**src/rtl/uart_rx_fifo.sv**
```systemverilog
// 16x-oversampling UART receiver with majority-voted bit decisions, framing and
// parity checking, and a small receive FIFO drained through the next/unload handshake.
module uart_rx_fifo #(
  parameter int CLK_HZ     = 50000000,
  parameter int BAUD       = 9600,
  parameter int DATA_BITS  = 8,
  parameter int PARITY     = 0,
  parameter int STOP_BITS  = 1,
  parameter int FIFO_DEPTH = 4
) (
  input  logic                              clk,
  input  logic                              rst_n,
  input  logic                              RXD,
  input  logic                              next,
  output logic [DATA_BITS-1:0]              PAR,
  output logic                              parity_err,
  output logic                              frame_err,
  output logic                              ready,
  output logic                              unload,
  output logic                              overrun,
  output logic [$clog2(FIFO_DEPTH+1)-1:0]   count
);

  localparam int DIV = CLK_HZ / (BAUD * 16);
  localparam int CW  = $clog2(DIV);
  localparam int AW  = $clog2(FIFO_DEPTH);
  localparam int NW  = $clog2(FIFO_DEPTH + 1);
  localparam int EW  = DATA_BITS + 2;

  localparam logic [CW-1:0] DIV_LAST = CW'(DIV - 1);
  localparam logic [3:0]    BIT_LAST = 4'(DATA_BITS - 1);
  localparam logic [NW-1:0] FULL     = NW'(FIFO_DEPTH);
  localparam logic          PAR_EXP  = (PARITY == 1);

  typedef enum logic [2:0] {S_IDLE, S_START, S_DATA, S_PARITY, S_STOP} state_t;

  state_t               state, state_d;
  logic                 rx_meta, rxs;
  logic [CW-1:0]        div_cnt;
  logic                 tick;
  logic [3:0]           ph;
  logic                 s7, s8;
  logic                 bit_val, decide, ph_end;
  logic [DATA_BITS-1:0] shreg;
  logic [3:0]           bit_cn;
  logic                 stop_cn, last_stop;
  logic                 perr, ferr;
  logic                 go_idle, frame_done;
  logic [EW-1:0]        entry;
  logic [EW-1:0]        mem [FIFO_DEPTH];
  logic [AW-1:0]        wr_ptr, rd_ptr;
  logic                 push, drop;

  // NOTE: sequential state uses non-blocking assignments so every flop samples pre-edge values.
  always_ff @(posedge clk or negedge rst_n) begin
    if (!rst_n) begin
      rx_meta <= 1'b1;
      rxs     <= 1'b1;
    end else begin
      rx_meta <= RXD;
      rxs     <= rx_meta;
    end
  end

  assign tick = (div_cnt == DIV_LAST);

  always_ff @(posedge clk or negedge rst_n) begin
    if (!rst_n) div_cnt <= '0;
    else        div_cnt <= tick ? '0 : div_cnt + CW'(1);
  end

  assign decide    = tick && (ph == 4'd9);
  assign ph_end    = tick && (ph == 4'd15);
  assign bit_val   = (s7 & s8) | (s7 & rxs) | (s8 & rxs);
  assign last_stop = (STOP_BITS == 1) || stop_cn;

  always_ff @(posedge clk or negedge rst_n) begin
    if (!rst_n) state <= S_IDLE;
    else        state <= state_d;
  end

  // NOTE: every output of this block gets a default first so no latch is inferred.
  always_comb begin
    state_d    = state;
    go_idle    = 1'b0;
    frame_done = 1'b0;
    case (state)
      S_IDLE:   if (!rxs) state_d = S_START;
      S_START: begin
        if (decide && bit_val) begin
          state_d = S_IDLE;
          go_idle = 1'b1;
        end else if (ph_end) begin
          state_d = S_DATA;
        end
      end
      S_DATA:   if (ph_end && bit_cn == BIT_LAST) state_d = (PARITY != 0) ? S_PARITY : S_STOP;
      S_PARITY: if (ph_end) state_d = S_STOP;
      S_STOP: begin
        // Leave on the last stop bit's decision so a following start edge is never missed.
        if (decide && last_stop) begin
          state_d    = S_IDLE;
          go_idle    = 1'b1;
          frame_done = 1'b1;
        end
      end
      default:  state_d = S_IDLE;
    endcase
  end

  always_ff @(posedge clk or negedge rst_n) begin
    if (!rst_n) begin
      ph      <= '0;
      s7      <= 1'b1;
      s8      <= 1'b1;
      shreg   <= '0;
      bit_cn  <= '0;
      stop_cn <= 1'b0;
      perr    <= 1'b0;
      ferr    <= 1'b0;
    end else begin
      if (state == S_IDLE || go_idle) ph <= '0;
      else if (tick)                  ph <= ph + 4'd1;
      if (tick && ph == 4'd7) s7 <= rxs;
      if (tick && ph == 4'd8) s8 <= rxs;
      case (state)
        S_IDLE: begin
          bit_cn  <= '0;
          stop_cn <= 1'b0;
          perr    <= 1'b0;
          ferr    <= 1'b0;
        end
        S_DATA: begin
          if (decide) shreg  <= {bit_val, shreg[DATA_BITS-1:1]};
          if (ph_end) bit_cn <= bit_cn + 4'd1;
        end
        S_PARITY: if (decide) perr <= ((^shreg) ^ bit_val) != PAR_EXP;
        S_STOP: begin
          if (decide && !bit_val) ferr    <= 1'b1;
          if (ph_end)             stop_cn <= 1'b1;
        end
        default: ;
      endcase
    end
  end

  // The current stop decision is folded in directly; ferr only holds earlier stop bits.
  assign entry  = {ferr | ~bit_val, perr, shreg};
  assign ready  = (count != '0);
  assign unload = ready & next;
  assign push   = frame_done && (count != FULL || unload);
  assign drop   = frame_done && !push;

  // NOTE: the FIFO storage is reset too, so the head outputs read 0 out of reset.
  always_ff @(posedge clk or negedge rst_n) begin
    if (!rst_n) begin
      for (int i = 0; i < FIFO_DEPTH; i++) mem[i] <= '0;
    end else if (push) begin
      mem[wr_ptr] <= entry;
    end
  end

  always_ff @(posedge clk or negedge rst_n) begin
    if (!rst_n) begin
      wr_ptr  <= '0;
      rd_ptr  <= '0;
      count   <= '0;
      overrun <= 1'b0;
    end else begin
      if (push)   wr_ptr <= wr_ptr + AW'(1);
      if (unload) rd_ptr <= rd_ptr + AW'(1);
      case ({push, unload})
        2'b10:   count <= count + NW'(1);
        2'b01:   count <= count - NW'(1);
        default: ;
      endcase
      if (drop)        overrun <= 1'b1;
      else if (unload) overrun <= 1'b0;
    end
  end

  assign {frame_err, parity_err, PAR} = mem[rd_ptr];

endmodule

```
**config.mk**
```make
export PLATFORM = asap7
export DESIGN_NAME = uart_rx_fifo
export DESIGN_NICKNAME = d
export VERILOG_FILES = /design/src/rtl/uart_rx_fifo.sv
export SDC_FILE = /design/constraint.sdc
export NUM_CORES = 1
export LEC_CHECK = 0
export ABC_AREA = 0
export BUFFER_PORTS_ARGS = -buffer_cell BUFx2_ASAP7_75t_R
export CORE_UTILIZATION = 45
export CORNER = TC
export CTS_CLUSTER_DIAMETER = 40
export DETAILED_ROUTE_END_ITERATION = 10
export HOLD_SLACK_MARGIN = 12.0
export MAX_ROUTING_LAYER = M5
export PLACE_DENSITY_LB_ADDON = 0.2
export SLEW_MARGIN = 20
export SYNTH_ARGS = -nofsm -noshare
export SYNTH_HDL_FRONTEND = slang
export SYNTH_SLANG_ARGS = --single-unit
```
**constraint.sdc**
```tcl
# times in ps, capacitances in fF
create_clock -name clk -period 350 [get_ports clk]
set_clock_uncertainty 5 [all_clocks]
set_input_delay 52.5 -clock clk [delete_from_list [all_inputs] [get_ports clk]]
set_output_delay 52.5 -clock clk [all_outputs]
set_load 5 [all_outputs]
```
## Yosys cells after proc, flatten, opt, wreduce, memory -nomap -nowiden

Index checks and enable logic that the tools add are counted.

- $lt $le $gt $ge: 3
- Mux-type cells: 29
- Reductions and logical operators: 28
- $add $sub $neg: 7
- Bitwise logic cells: 11
- Eq/ne operators: 21

Operator list:

| operator | number |
|---|---|
| 40-bit bitwise mux | 1 |
| 10-bit two-way mux | 3 |
| 10-bit binary-select mux with 2-bit select | 1 |
| 10-bit demux with 2-bit select | 1 |
| 3-bit two-way mux | 6 |
| 3-bit case mux with 5 select lines | 1 |
| 2-bit inequality test (second input constant) | 7 |
| 4-bit == test (second input constant) | 3 |
| 4-bit two-way mux | 3 |
| 2-bit nonzero test | 6 |
| 1-bit logical AND | 10 |
| 9-bit by 1-bit adder with 9-bit output (second input constant) | 1 |
| 9-bit == test (second input constant) | 1 |
| 9-bit two-way mux | 1 |
| 4-bit by 1-bit adder with 4-bit output (second input constant) | 2 |
| 4-bit by 3-bit == test with 1-bit output (second input constant) | 2 |
| 4-bit case mux with 2 select lines | 1 |
| 2-bit AND reduction | 4 |
| 8-bit parity | 1 |
| 1-bit two-way mux | 7 |
| 3-bit by 2-bit == test with 1-bit output (second input constant) | 2 |
| 3-bit greater-or-equal comparator (second input constant) | 2 |
| 3-bit inequality test (second input constant) | 2 |
| 2-bit inverter with 3-bit output | 2 |
| 19 further kinds | 29 |

- Logic and storage cells: 118
- Register bits: 82
- Input port bits: 4
- Output and inout port bits: 16

## Logic depth before layout (Yosys ltp)

Gate-level depths: netlist (run 1).

- Depth in word-level cells: 8
- Gate-level depth with buffers: 10
- Depth with buffers taken out: 6

## Worst setup path after synthesis (run 1)

Ideal clock, no wire load.

- Path kind: reg2reg
- From: register count[1]
- To: register mem[5] (netlist name)
- Stages on the path, launching flop included: 10
- Path slack: 35.8 ps
- Buffers on the path: 3
- Data arrival time: 290.4 ps
- Required time: 326.2 ps
- Cell sequence: DFFASRHQNx1 -> INVx2 -> OR4x1 -> AND5x2 -> BUFx6f -> AND3x1 -> BUFx6f -> BUFx12f -> NAND2x2 -> OA21x2

- Cells in the longest elaborated chain, start to end: 4

Ends and longest elaborated chain:

| item | RTL line | text |
|---|---|---|
| from (decl) | 21 | `output logic [$clog2(FIFO_DEPTH+1)-1:0] count` |
| from (signal assigned) | 173 | `2'b10: count <= count + NW'(1);` |
| from (signal assigned) | 174 | `2'b01: count <= count - NW'(1);` |
| 3-bit nonzero test | 149 | `assign ready = (count != '0);` |
| 1-bit AND | 150 | `assign unload = ready & next;` |
| 1-bit logical OR (*) | 151 | `assign push = frame_done && (count != FULL \|\| unload);` |
| 1-bit logical AND (*) | 151 |  |
| to (signal, indexed assignment) | 159 | `mem[wr_ptr] <= entry;` |
| to (decl) | 50 | `logic [EW-1:0] mem [FIFO_DEPTH];` |

Mark *: on every way between the ends. The rest lies on a longest branch, timed or not.
A chain may end at the register's enable or synchronous reset.

## Final worst setup path (run 1)

- From: register rd_ptr[0]
- To: output PAR[3]

- Cells in the longest elaborated chain, start to end: 4

Ends and longest elaborated chain:

| item | RTL line | text |
|---|---|---|
| from (decl) | 51 | `logic [AW-1:0] wr_ptr, rd_ptr;` |
| from (signal assigned) | 171 | `if (unload) rd_ptr <= rd_ptr + AW'(1);` |
| 2-bit inverter with 3-bit output (implied by the code) | 182 | `assign {frame_err, parity_err, PAR} = mem[rd_ptr];` |
| 10-bit binary-select mux with 2-bit select | 182 |  |
| 10-bit two-way mux (implied by the code) (2 in series) | 182 |  |
| to (decl) | 15 | `output logic [DATA_BITS-1:0] PAR,` |

No other way between the ends. The select of a mux whose other input is x is not followed.

==> results of run 1 <==
## cell usage in the layout (no fill, tap or decap), drive strengths merged, types with 8 or more instances in the layout
cell type	instances
DFFASRHQN	82
TIEHI	82
BUF	57
INV	48
NAND2	46
AND2	38
OA21	31
AO21	25
AOI21	25
XNOR2	21
NOR2	19
AND3	14
OA211	10
OR4	9
OR3	8
OAI21	8
## layer usage
layer | track usage | routed length [um]
M2 | 0.164 | 450
M3 | 0.150 | 595
M4 | 0.0152 | 60
M5 | 0.0260 | 27
M6 | - | 0
M7 | - | 0
## state kept, by name (all words and copies together), names as in the netlist, 2 cells and up
signal   flops
bit_cn       4
mem         40
shreg        8
count        3
div_cnt      9
wr_ptr       2
state        3
ph           4
rd_ptr       2
## final timing paths
check	startpoint	endpoint	slack, ps	cells after the start
setup / recovery	rd_ptr[0]$_DFFE_PN0P_	PAR[3]	11	5
hold / removal	rst_n	shreg[7]$_DFFE_PN0P_	17	1
setup reg to reg	ph[3]$_DFFE_PN0P_	mem[4]$_DFFE_PN0P_	20	6
hold reg to reg	rx_meta$_DFF_PN1_	rxs$_DFF_PN1_	41	1
max in group asynchronous	rst_n	mem[5]$_DFFE_PN0P_	217	2
min in group clk	RXD	rx_meta$_DFF_PN1_	31	4
## synth_stat cells (all sizes together)
| cell | n |
|---|---|
| DFFASRHQN | 82 |
| NAND2 | 46 |
| INV | 44 |
| AND2 | 38 |
| BUF | 34 |
| OA21 | 31 |
| AO21 | 25 |
| AOI21 | 25 |
| XNOR2 | 21 |
| NOR2 | 19 |
| AND3 | 14 |
| OA211 | 10 |
| OR4 | 9 |
| OAI21 | 8 |
| OR3 | 8 |
| NAND3 | 5 |
| OR5 | 5 |
| OR2 | 4 |
| AND4 | 3 |
| AO22 | 2 |
| XOR2 | 2 |
| AND5 | 1 |
| AO32 | 1 |
| AOI221 | 1 |
| NOR3 | 1 |
| OA22 | 1 |
| OAI22 | 1 |
| TIEHI | 1 |
## cells by family (layout without fill, tap and decap cells)
logic type	Yosys count	after routing	share of synthesized area
AND/OR/NAND/NOR	153	153	0.220
AO/OA/AOI/OAI	105	105	0.171
flip-flops	82	82	0.473
buffers and inverters	78	105	0.0777
XOR/XNOR	23	23	0.0566
other	1	82	0.000666
## area by class of cell
type                    count  area (um^2)
fillers                   747         68.7
flip-flops and latches     82         31.1
multi-input cells         281         29.4
repair buffers             45         3.79
tie cells                  82         3.59
well taps                  88         2.57
inverters                  44         1.98
clock buffers              12         1.47
clock inverters             4        0.394
## where the power goes
| part | switching [W] | internal, W | total, W |
|---|---|---|---|
| Clock | 0.000103 | 0.0000841 | 0.000187 |
| Sequential | 0.00000771 | 0.000198 | 0.000205 |
| Combinational | 0.000159 | 0.000111 | 0.000270 |
| Total | 0.000269 | 0.000393 | 0.000663 |
## per-stage QoR
stage	power, W	util	setup slack, ps
floorplan	0.000421	-	35.8
global placement	0.000475	0.503	30.9
detailed placement	0.000477	0.503	26.4
CTS	0.000661	0.518	6.03
global route	0.000688	0.519	1.90
finish	0.000663	0.519	10.6
## repair_timing
| item | CTS | global route |
|---|---|---|
| resized for setup | 0 | 2 |
| endpoints found under the hold margin | 1 | 1 |
| setup endpoints to repair | 0 | 5 |
| hold buffers | 3 | 1 |
==> metrics.md, run 1 <==
| Metric | Value |
|---|---|
| Period minus WS final | `between 300 and 400 ps` |
| DRT iter0 DRCs | `between 100 and 150` |
| Largest net degree at the start of global routing | `43` |
| WL/cell | `~1.8 um` |
| Hold Path Class | `in -> async` |
| Final period util | `0.970` |
| H-tree depth | `3` |
| Run status | `finished clean` |
| Slowest CP cell | `DFFASRHQNx1` |
| Die area | `between 150 and 200 um^2` |
| Die height | `around 14 um` |
| DIE WIDTH | `between 10 and 15 um` |
| Fin. Hold Viols | `0` |
| Worst rel slew slack | `0.400` |
| Post-CTS Setup Bufs | `0` |
| Routed Wire Length | `approximately 1100 um` |
| Worst VDD drop | `approximately 2.2 mV` |
| Unique masters post-synth | `38` |
| Vias after detailed routing | `about 4100` |
| Aggregate global routing overflow | `0` |
| Ant diodes | `0` |
| CP max FO | `21` |
| Max-Cap Viols | `0` |
| Post-Place Cells | `617` |
| CP endpoint kind | `primary output` |
| Port bufs | `19` |
| CP max stage delay | `a little under 70 ps` |
| Starting Density | `0.459` |
| Synthesized cell area | `65.7 um^2` |
| CP cell instances | `BUFx10 -> NAND2x1 -> OA211x2 -> AO21x1 -> BUFx2` |
| Pleak | `about 60 nW` |
| GRT Total Usage | `0.0949` |
| Cell count after synthesis | `442` |
| First-pass GRT wire length | `1810 um` |
| Critical path class | `reg -> out` |
| Sink Count | `around 80` |
| Via density | `6.39` |
| Setup TNS | `0 ps` |
| Vias in the first global route | `between 3000 and 4000` |
| Slew @ Worst Pin | `roughly 190 ps` |
| Startpoint types | `flip-flop` |
| RSZ-0062 raised after global routing | `false` |
| Root Buffer | `BUFx4` |
| Area growth syn-to-layout | `13.2%` |
| Synth area leaders | `DFFASRHQNx1, NAND2x1, AND2x2` |
| CP required | `around 290 ps` |
| Post-DP HPWL | `approximately 790 um` |
| Cts bufs inserted | `9` |
| Final Non-Filler Cells | `between 600 and 700` |
| PD cells | `~9000 nW/um^2` |
| Row count | `44` |
| Share of layout cells above drive strength 1 | `0.311` |
| Setup violators final | `0` |
| Nets | `between 500 and 600` |
| Reg clk slew, reported paths | `27 ps` |
| Boundary pin count | `20` |
| Mapped Avg Cell Area | `about 0.15 um^2` |
| Final Max Slew Viols | `0` |
| Placed Area | `about 72 um^2` |
| TritonRoute pass-1 iters | `2` |
| Share of the yosys chip area belonging to registers | `0.473` |
| Worst EP arrival | `~280 ps` |
| Buffers and inverters on the worst path | `2` |
| Hold Slack | `roughly 17 ps` |
| Gp weighted congestion | `approximately 0.57` |
| Yosys warns | `1` |
| FMAX | `a little under 3000 MHz` |
| Design area | `around 74 um^2` |
| Share of Yosys cell area claimed by the top area cell type | `0.473` |
| Leading area contributor after synthesis | `DFFASRHQNx1` |
| FF+latch count, synth | `82` |
| Crit-path leading delay family | `flip-flops` |
| Clock latency at the later pin of the worst-skew pair | `between 60 and 70 ps` |
| Core Region | `approximately 140 um^2` |
| Routed Antenna Nets | `0` |
| CTS max path bufs | `2` |
| DRC errors left | `0` |
| CTS tree | `done` |
Power figures use the tool's default switching activity.
==> inputs of run 2 (changes only) <==
--- a/config.mk
+++ b/config.mk
@@ -14,6 +14,7 @@
 export HOLD_SLACK_MARGIN = 12.0
 export MAX_ROUTING_LAYER = M5
 export PLACE_DENSITY_LB_ADDON = 0.2
+export RECOVER_POWER = 25
 export SLEW_MARGIN = 20
 export SYNTH_ARGS = -nofsm -noshare
 export SYNTH_HDL_FRONTEND = slang
==> metrics.md, run 2 (same netlist as run 1, synthesis figures left out) <==
| Metric | Value |
|---|---|
| M3 wire len | `594 um (-0.17%)` |
| Routed M2 length | `449 um (-0.22%)` |
| Register with the most flip-flops | `mem` |
| Critical path class | `reg -> out` |
| Period minus WS final | `340 ps (+0.435 ps)` |
| CP endpoint kind | `primary output` |
| Final Max Slew Viols | `0 (unchanged)` |
| Port bufs | `19 (unchanged)` |
| Final Non-Filler Cells | `638 (unchanged)` |
| Most frequent cells in the layout | `DFFASRHQNx1, TIEHIx1, NAND2x1` |
| CP max FO | `21 (unchanged)` |
| Setup violators final | `0 (unchanged)` |
| Post-CTS Setup Bufs | `0 (unchanged)` |
| Row count | `44 (unchanged)` |
| Vias in the first global route | `3757 (unchanged)` |
| Combinational Power Share | `0.408 (about the same)` |
| Area growth syn-to-layout | `13.1% (about the same)` |
| Fin. Hold Viols | `0 (unchanged)` |
| Slew @ Worst Pin | `189 ps (-2.99 ps)` |
| Starting Density | `0.459 (unchanged)` |
| R2r worst-path depth | `6 (unchanged)` |
| Routed Antenna Nets | `0 (unchanged)` |
| CTS max path bufs | `2 (unchanged)` |
| Worst rel slew slack | `0.409 (+0.00934)` |
| PD cells | `8930 nW/um^2 (+0.14%)` |
| FMAX | `2940 MHz (-0.13%)` |
| Via density | `6.41 (+0.29%)` |
| Worst EP arrival | `282 ps (about the same)` |
| Nets | `549 (unchanged)` |
| GRT Total Usage | `0.0949 (unchanged)` |
| Cts bufs inserted | `9 (unchanged)` |
| Setup TNS | `0 ps (unchanged)` |
| M4 WL | `58 um (-3.3%)` |
| Clock latency at the later pin of the worst-skew pair | `67 ps (about the same)` |
| H-tree depth | `3 (unchanged)` |
| Die height | `14.1 um (unchanged)` |
| Aggregate global routing overflow | `0 (unchanged)` |
| Max-Cap Viols | `0 (unchanged)` |
| Startpoint types | `flip-flop` |
| DRT iter0 DRCs | `158 (+7.5%)` |
| WL/cell | `1.77 um (-0.26%)` |
| DRC errors left | `0 (unchanged)` |
| Ant diodes | `0 (unchanged)` |
| RSZ-0062 raised after global routing | `false` |
| Root Buffer | `BUFx4` |
| CP required | `293 ps (about the same)` |
| Gp weighted congestion | `0.565 (unchanged)` |
| Reg clk slew, reported paths | `26 ps (about the same)` |
| Post-Place Cells | `617 (unchanged)` |
| Final period util | `0.971 (+0.00124)` |
| First-pass GRT wire length | `1810 um (unchanged)` |
| Core Region | `143 um^2 (unchanged)` |
| Routed Wire Length | `1130 um (-0.26%)` |
| Die area | `198 um^2 (unchanged)` |
| TritonRoute pass-1 iters | `3 (+1)` |
| Post-DP HPWL | `790 um (unchanged)` |
| CP cell instances | `BUFx10 -> NAND2x1 -> OA211x2 -> AO21x1 -> BUFx2` |
| NetSw | `0.000270 W (+0.20%)` |
| Share of layout cells above drive strength 1 | `0.311 (unchanged)` |
| Biggest regs | `mem: 40 flops, div_cnt: 9 flops, shreg: 8 flops` |
| Clk pwr share | `0.282 (about the same)` |
| Boundary pin count | `20 (unchanged)` |
| Slowest CP cell | `DFFASRHQNx1` |
| Part of the power in registers | `0.310 (about the same)` |
| Pleak | `59.2 nW (-0.23%)` |
| DIE WIDTH | `14.1 um (unchanged)` |
| P_int | `0.000393 W (about the same)` |
| Hold Path Class | `in -> async` |
| Largest net degree at the start of global routing | `43 (unchanged)` |
| CTS tree | `done` |
| Net Sw Frac | `0.407 (+0.000637)` |
| Run status | `finished clean` |
| Worst VDD drop | `2.20 mV (-0.39%)` |
| Largest register FFs | `40 (unchanged)` |
| Sink Count | `82 (unchanged)` |
| CP max stage delay | `69 ps (about the same)` |
| Vias after detailed routing | `4090 (+0.29%)` |
run 2: changes by cell type in the layout (fill, tap and decap cells not counted):
cell,change
BUFx2,+1
BUFx6f,-1
run 2: path summary, 6_finish.rpt:
kind                                            start              endpoint  slack [ps]
worst max-delay path            rd_ptr[0]$_DFFE_PN0P_                PAR[3]          10
worst min-delay path                            rst_n  state[2]$_DFFE_PN0P_          16
worst max register to register      ph[3]$_DFFE_PN0P_    mem[4]$_DFFE_PN0P_          20
worst min register to register      rx_meta$_DFF_PN1_         rxs$_DFF_PN1_          41
max in group asynchronous                       rst_n    mem[5]$_DFFE_PN0P_         179
min in group clk                                  RXD     rx_meta$_DFF_PN1_          31
run 2: worst max-delay path, delay by kind of cell (launching register included):
kind / cells / cell delay (ps)
AOI/OAI and AO/OA: 2 / 61
buffers and inverters: 2 / 63
DFF: 1 / 69
and+or+nand+nor: 1 / 13
run 2: power groups by stage:
stage / Clock [W] / Combinational (W) / Sequential, W
4_1_cts: 0.000190 / 0.000266 / 0.000205
3_3_place_gp: 0 / 0.000264 / 0.000211
5_1_grt: 0.000199 / 0.000282 / 0.000206
2_1_floorplan: 0 / 0.000212 / 0.000209
6_report: 0.000187 / 0.000270 / 0.000205
3_5_place_dp: 0 / 0.000265 / 0.000211
run 2: metrics by stage:
stage | cell area, um^2 | utilization | total power (W) | hold slack [ps] | setup slack, ps
6_report | 74.2 | 0.519 | 0.000663 | 16.2 | 10.1
5_1_grt | 74.2 | 0.519 | 0.000687 | 15.6 | 1.90
4_1_cts | 74.1 | 0.518 | 0.000661 | 13.5 | 6.03
3_5_place_dp | 72.0 | 0.503 | 0.000477 | 43.0 | 26.4
3_3_place_gp | 72.0 | 0.503 | 0.000475 | 43.0 | 30.9
2_1_floorplan | 69.2 | - | 0.000421 | 20.8 | 35.8
run 2: final cells by class:
| class | instances | area [um^2] |
|---|---|---|
| clock inverter | 4 | 0.394 |
| tie | 82 | 3.59 |
| inverter | 44 | 1.98 |
| clock buffer | 12 | 1.47 |
| fill | 749 | 68.8 |
| tap | 88 | 2.57 |
| timing repair buffer | 45 | 3.72 |
| multi-input combinational | 281 | 29.4 |
| sequential | 82 | 31.1 |
run 2: timing repair:
action | in CTS | in global routing
gates resized for setup | 0 | 2
setup endpoints to repair | 0 | 5
hold endpoints to repair | 1 | 1
hold buffers | 3 | 1
run 2: layer usage:
metal,global-route usage,up-vias,part of all wire
M2,0.164,2351,0.40
M7,-,-,0
M4,0.0152,31,0.051
M6,-,0,0
M5,0.0260,0,0.025
M3,0.150,145,0.53
M1,-,1563,-
==> inputs of run 3 (changes only) <==
--- a/config.mk
+++ b/config.mk
@@ -7,7 +7,7 @@
 export LEC_CHECK = 0
 export ABC_AREA = 0
 export BUFFER_PORTS_ARGS = -buffer_cell BUFx2_ASAP7_75t_R
-export CORE_UTILIZATION = 45
+export CORE_UTILIZATION = 50
 export CORNER = TC
 export CTS_CLUSTER_DIAMETER = 40
 export DETAILED_ROUTE_END_ITERATION = 10
==> metrics.md, run 3 (same netlist as run 1, synthesis figures left out) <==
| Metric | Value |
|---|---|
| Combinational Power Share | `0.410 (+0.002)` |
| CP endpoint kind | `primary output` |
| Reg clk slew, reported paths | `26 ps (about the same)` |
| Nets | `550 (+0.18%)` |
| Post-CTS Setup Bufs | `0 (unchanged)` |
| Biggest regs | `mem: 40 flops, div_cnt: 9 flops, shreg: 8 flops` |
| Most frequent cells in the layout | `DFFASRHQNx1, TIEHIx1, NAND2x1` |
| Worst R2R Start | `ph[3]$_DFFE_PN0P_` |
| TritonRoute pass-1 iters | `3 (unchanged)` |
| WP depth | `5 (unchanged)` |
| CP max stage delay | `59 ps (-10 ps)` |
| Ant diodes | `0 (unchanged)` |
| Cts bufs inserted | `9 (unchanged)` |
| Pleak | `59.0 nW (-0.43%)` |
| P_int | `0.000382 W (-2.7%)` |
| Max-Cap Viols | `0 (unchanged)` |
| Startpoint types | `flip-flop` |
| H-tree depth | `3 (unchanged)` |
| Hold Path Class | `in -> reg` |
| Clk pwr share | `0.273 (-0.009)` |
| Worst VDD drop | `4.55 mV (+110%)` |
| Part of the power in registers | `0.317 (+0.007)` |
| DRT iter0 DRCs | `67 (-58%)` |
| NetSw | `0.000263 W (-2.5%)` |
| CP cell instances | `BUFx8 -> NAND2x1 -> OA211x2 -> AO21x1 -> BUFx2` |
| Worst rel slew slack | `0.574 (+0.165)` |
| Layout fillers | `690 (-7.9%)` |
| Sink Count | `82 (unchanged)` |
| Vias after detailed routing | `4071 (-0.46%)` |
| Boundary pin count | `20 (unchanged)` |
| FMAX | `2950 MHz (+0.12%)` |
| Gp weighted congestion | `0.530 (-6.2%)` |
| Worst Setup EP | `PAR[4]` |
| Slew @ Worst Pin | `136 ps (-52.7 ps)` |
| Slowest CP cell | `DFFASRHQNx1` |
| R2r endpoint | `mem[3]$_DFFE_PN0P_` |
| Worst EP arrival | `282 ps (about the same)` |
| CTS max path bufs | `2 (unchanged)` |
| Routed Antenna Nets | `0 (unchanged)` |
| Final Max Slew Viols | `0 (unchanged)` |
| Buffers and inverters on the worst path | `2 (unchanged)` |
| GRT Total Usage | `0.0991 (+0.00423)` |
| DIE WIDTH | `13.5 um (-4.4%)` |
| M4 WL | `64 um (+10%)` |
| Die area | `181 um^2 (-8.6%)` |
| Critical path class | `reg -> out` |
| RSZ-0062 raised after global routing | `false` |
| Period minus WS final | `339 ps (-0.420 ps)` |
| Port bufs | `19 (unchanged)` |
| Row count | `42 (-4.5%)` |
| Final period util | `0.970 (-0.00120)` |
| Net Sw Frac | `0.408 (+0.000428)` |
| Final Non-Filler Cells | `635 (-0.47%)` |
| DRC errors left | `0 (unchanged)` |
| Die height | `13.5 um (-4.4%)` |
| Routed Wire Length | `1050 um (-7.3%)` |
| M3 wire len | `542 um (-8.8%)` |
| Starting Density | `0.508 (+0.0492)` |
| Post-DP HPWL | `779 um (-1.4%)` |
| WL/cell | `1.65 um (-6.9%)` |
| Crit-path leading delay family | `buffers and inverters` |
| Register with the most flip-flops | `mem` |
| Setup TNS | `0 ps (unchanged)` |
| Largest register FFs | `40 (unchanged)` |
| Hold Slack | `19.0 ps (+2.74 ps)` |
| Clock latency at the later pin of the worst-skew pair | `65 ps (about the same)` |
| Setup violators final | `0 (unchanged)` |
| CP max FO | `42 (+100%)` |
| Core Region | `129 um^2 (-9.7%)` |
| Routed M2 length | `416 um (-7.3%)` |
| Fin. Hold Viols | `0 (unchanged)` |
| Vias in the first global route | `3823 (+1.8%)` |
| First-pass GRT wire length | `1770 um (-2.4%)` |
| FF-to-FF setup slack | `19 ps (about the same)` |
| Share of layout cells above drive strength 1 | `0.312 (+0.00125)` |
| CP required | `293 ps (about the same)` |
| Largest net degree at the start of global routing | `43 (unchanged)` |
| Worst Setup SP | `rd_ptr[0]$_DFFE_PN0P_` |
| Area growth syn-to-layout | `12.7%` |
| CTS tree | `done` |
| Run status | `finished clean` |
| Post-Place Cells | `614 (-0.49%)` |
| Aggregate global routing overflow | `0 (unchanged)` |
| PD cells | `8730 nW/um^2 (-2.3%)` |
| Via density | `6.41 (about the same)` |
| R2r worst-path depth | `6 (unchanged)` |
| Root Buffer | `BUFx4` |
-- run 3: metrics by stage --
| step | power (W) | utilization | instance area [um^2] | setup WS [ps] |
|---|---|---|---|---|
| floorplan | 0.000421 | - | 69.2 | 35.8 |
| global placement | 0.000474 | 0.557 | 71.9 | 31.8 |
| detailed placement | 0.000476 | 0.557 | 71.9 | 26.7 |
| CTS | 0.000651 | 0.572 | 73.9 | 10.9 |
| global route | 0.000671 | 0.573 | 74.0 | 0.677 |
| finish | 0.000646 | 0.573 | 74.0 | 10.5 |
-- run 3: worst min-delay path, delay by kind of cell --
family | cells | cell delay (ps)
AND/OR/NAND/NOR | 1 | 23
buffers and inverters | 1 | 18
AO/OA/AOI/OAI | 1 | 11
-- run 3: how the worst min path moves through the flow --
stage                           start             endpoint  slack, ps  depth (start not counted)
floorplan                       rst_n    rx_meta$_DFF_PN1_         21                          0
global placement    rx_meta$_DFF_PN1_        rxs$_DFF_PN1_         42                          1
detailed placement  rx_meta$_DFF_PN1_        rxs$_DFF_PN1_         43                          1
CTS                               RXD    rx_meta$_DFF_PN1_         13                          3
global route                     next  overrun$_DFFE_PN0P_         17                          3
finish                           next  overrun$_DFFE_PN0P_         19                          3
-- run 3: power groups by stage --
stage	Clock [W]	Sequential, W	Combinational (W)
floorplan	0	0.000209	0.000212
global placement	0	0.000211	0.000263
detailed placement	0	0.000211	0.000265
CTS	0.000180	0.000205	0.000266
global route	0.000189	0.000205	0.000277
finish	0.000176	0.000205	0.000265
-- run 3: what timing repair did --
| action | 4_1_cts | 5_1_grt |
|---|---|---|
| endpoints found under the hold margin | 13 | 1 |
| resized for setup | 0 | 1 |
| endpoints found under the setup margin | 0 | 2 |
| hold buffers | 4 | 1 |
-- run 3: layer usage --
layer,up-vias,global-route usage,share of wire
M7,-,-,0
M6,0,-,0
M5,0,0.0253,0.023
M4,27,0.0169,0.061
M3,164,0.157,0.52
M2,2313,0.172,0.40
M1,1567,-,-
-- run 3: cell type report --
class / instances / area, um^2 / share of cell area
Sequential cell: 82 / 31.1 / 0.420
Multi-Input combinational cell: 281 / 29.4 / 0.398
Timing Repair Buffer: 46 / 3.72 / 0.0502
Tie cell: 82 / 3.59 / 0.0485
Tap cell: 84 / 2.45 / 0.0331
Inverter: 44 / 1.98 / 0.0268
Clock buffer: 11 / 1.33 / 0.0179
Clock inverter: 5 / 0.423 / 0.00571
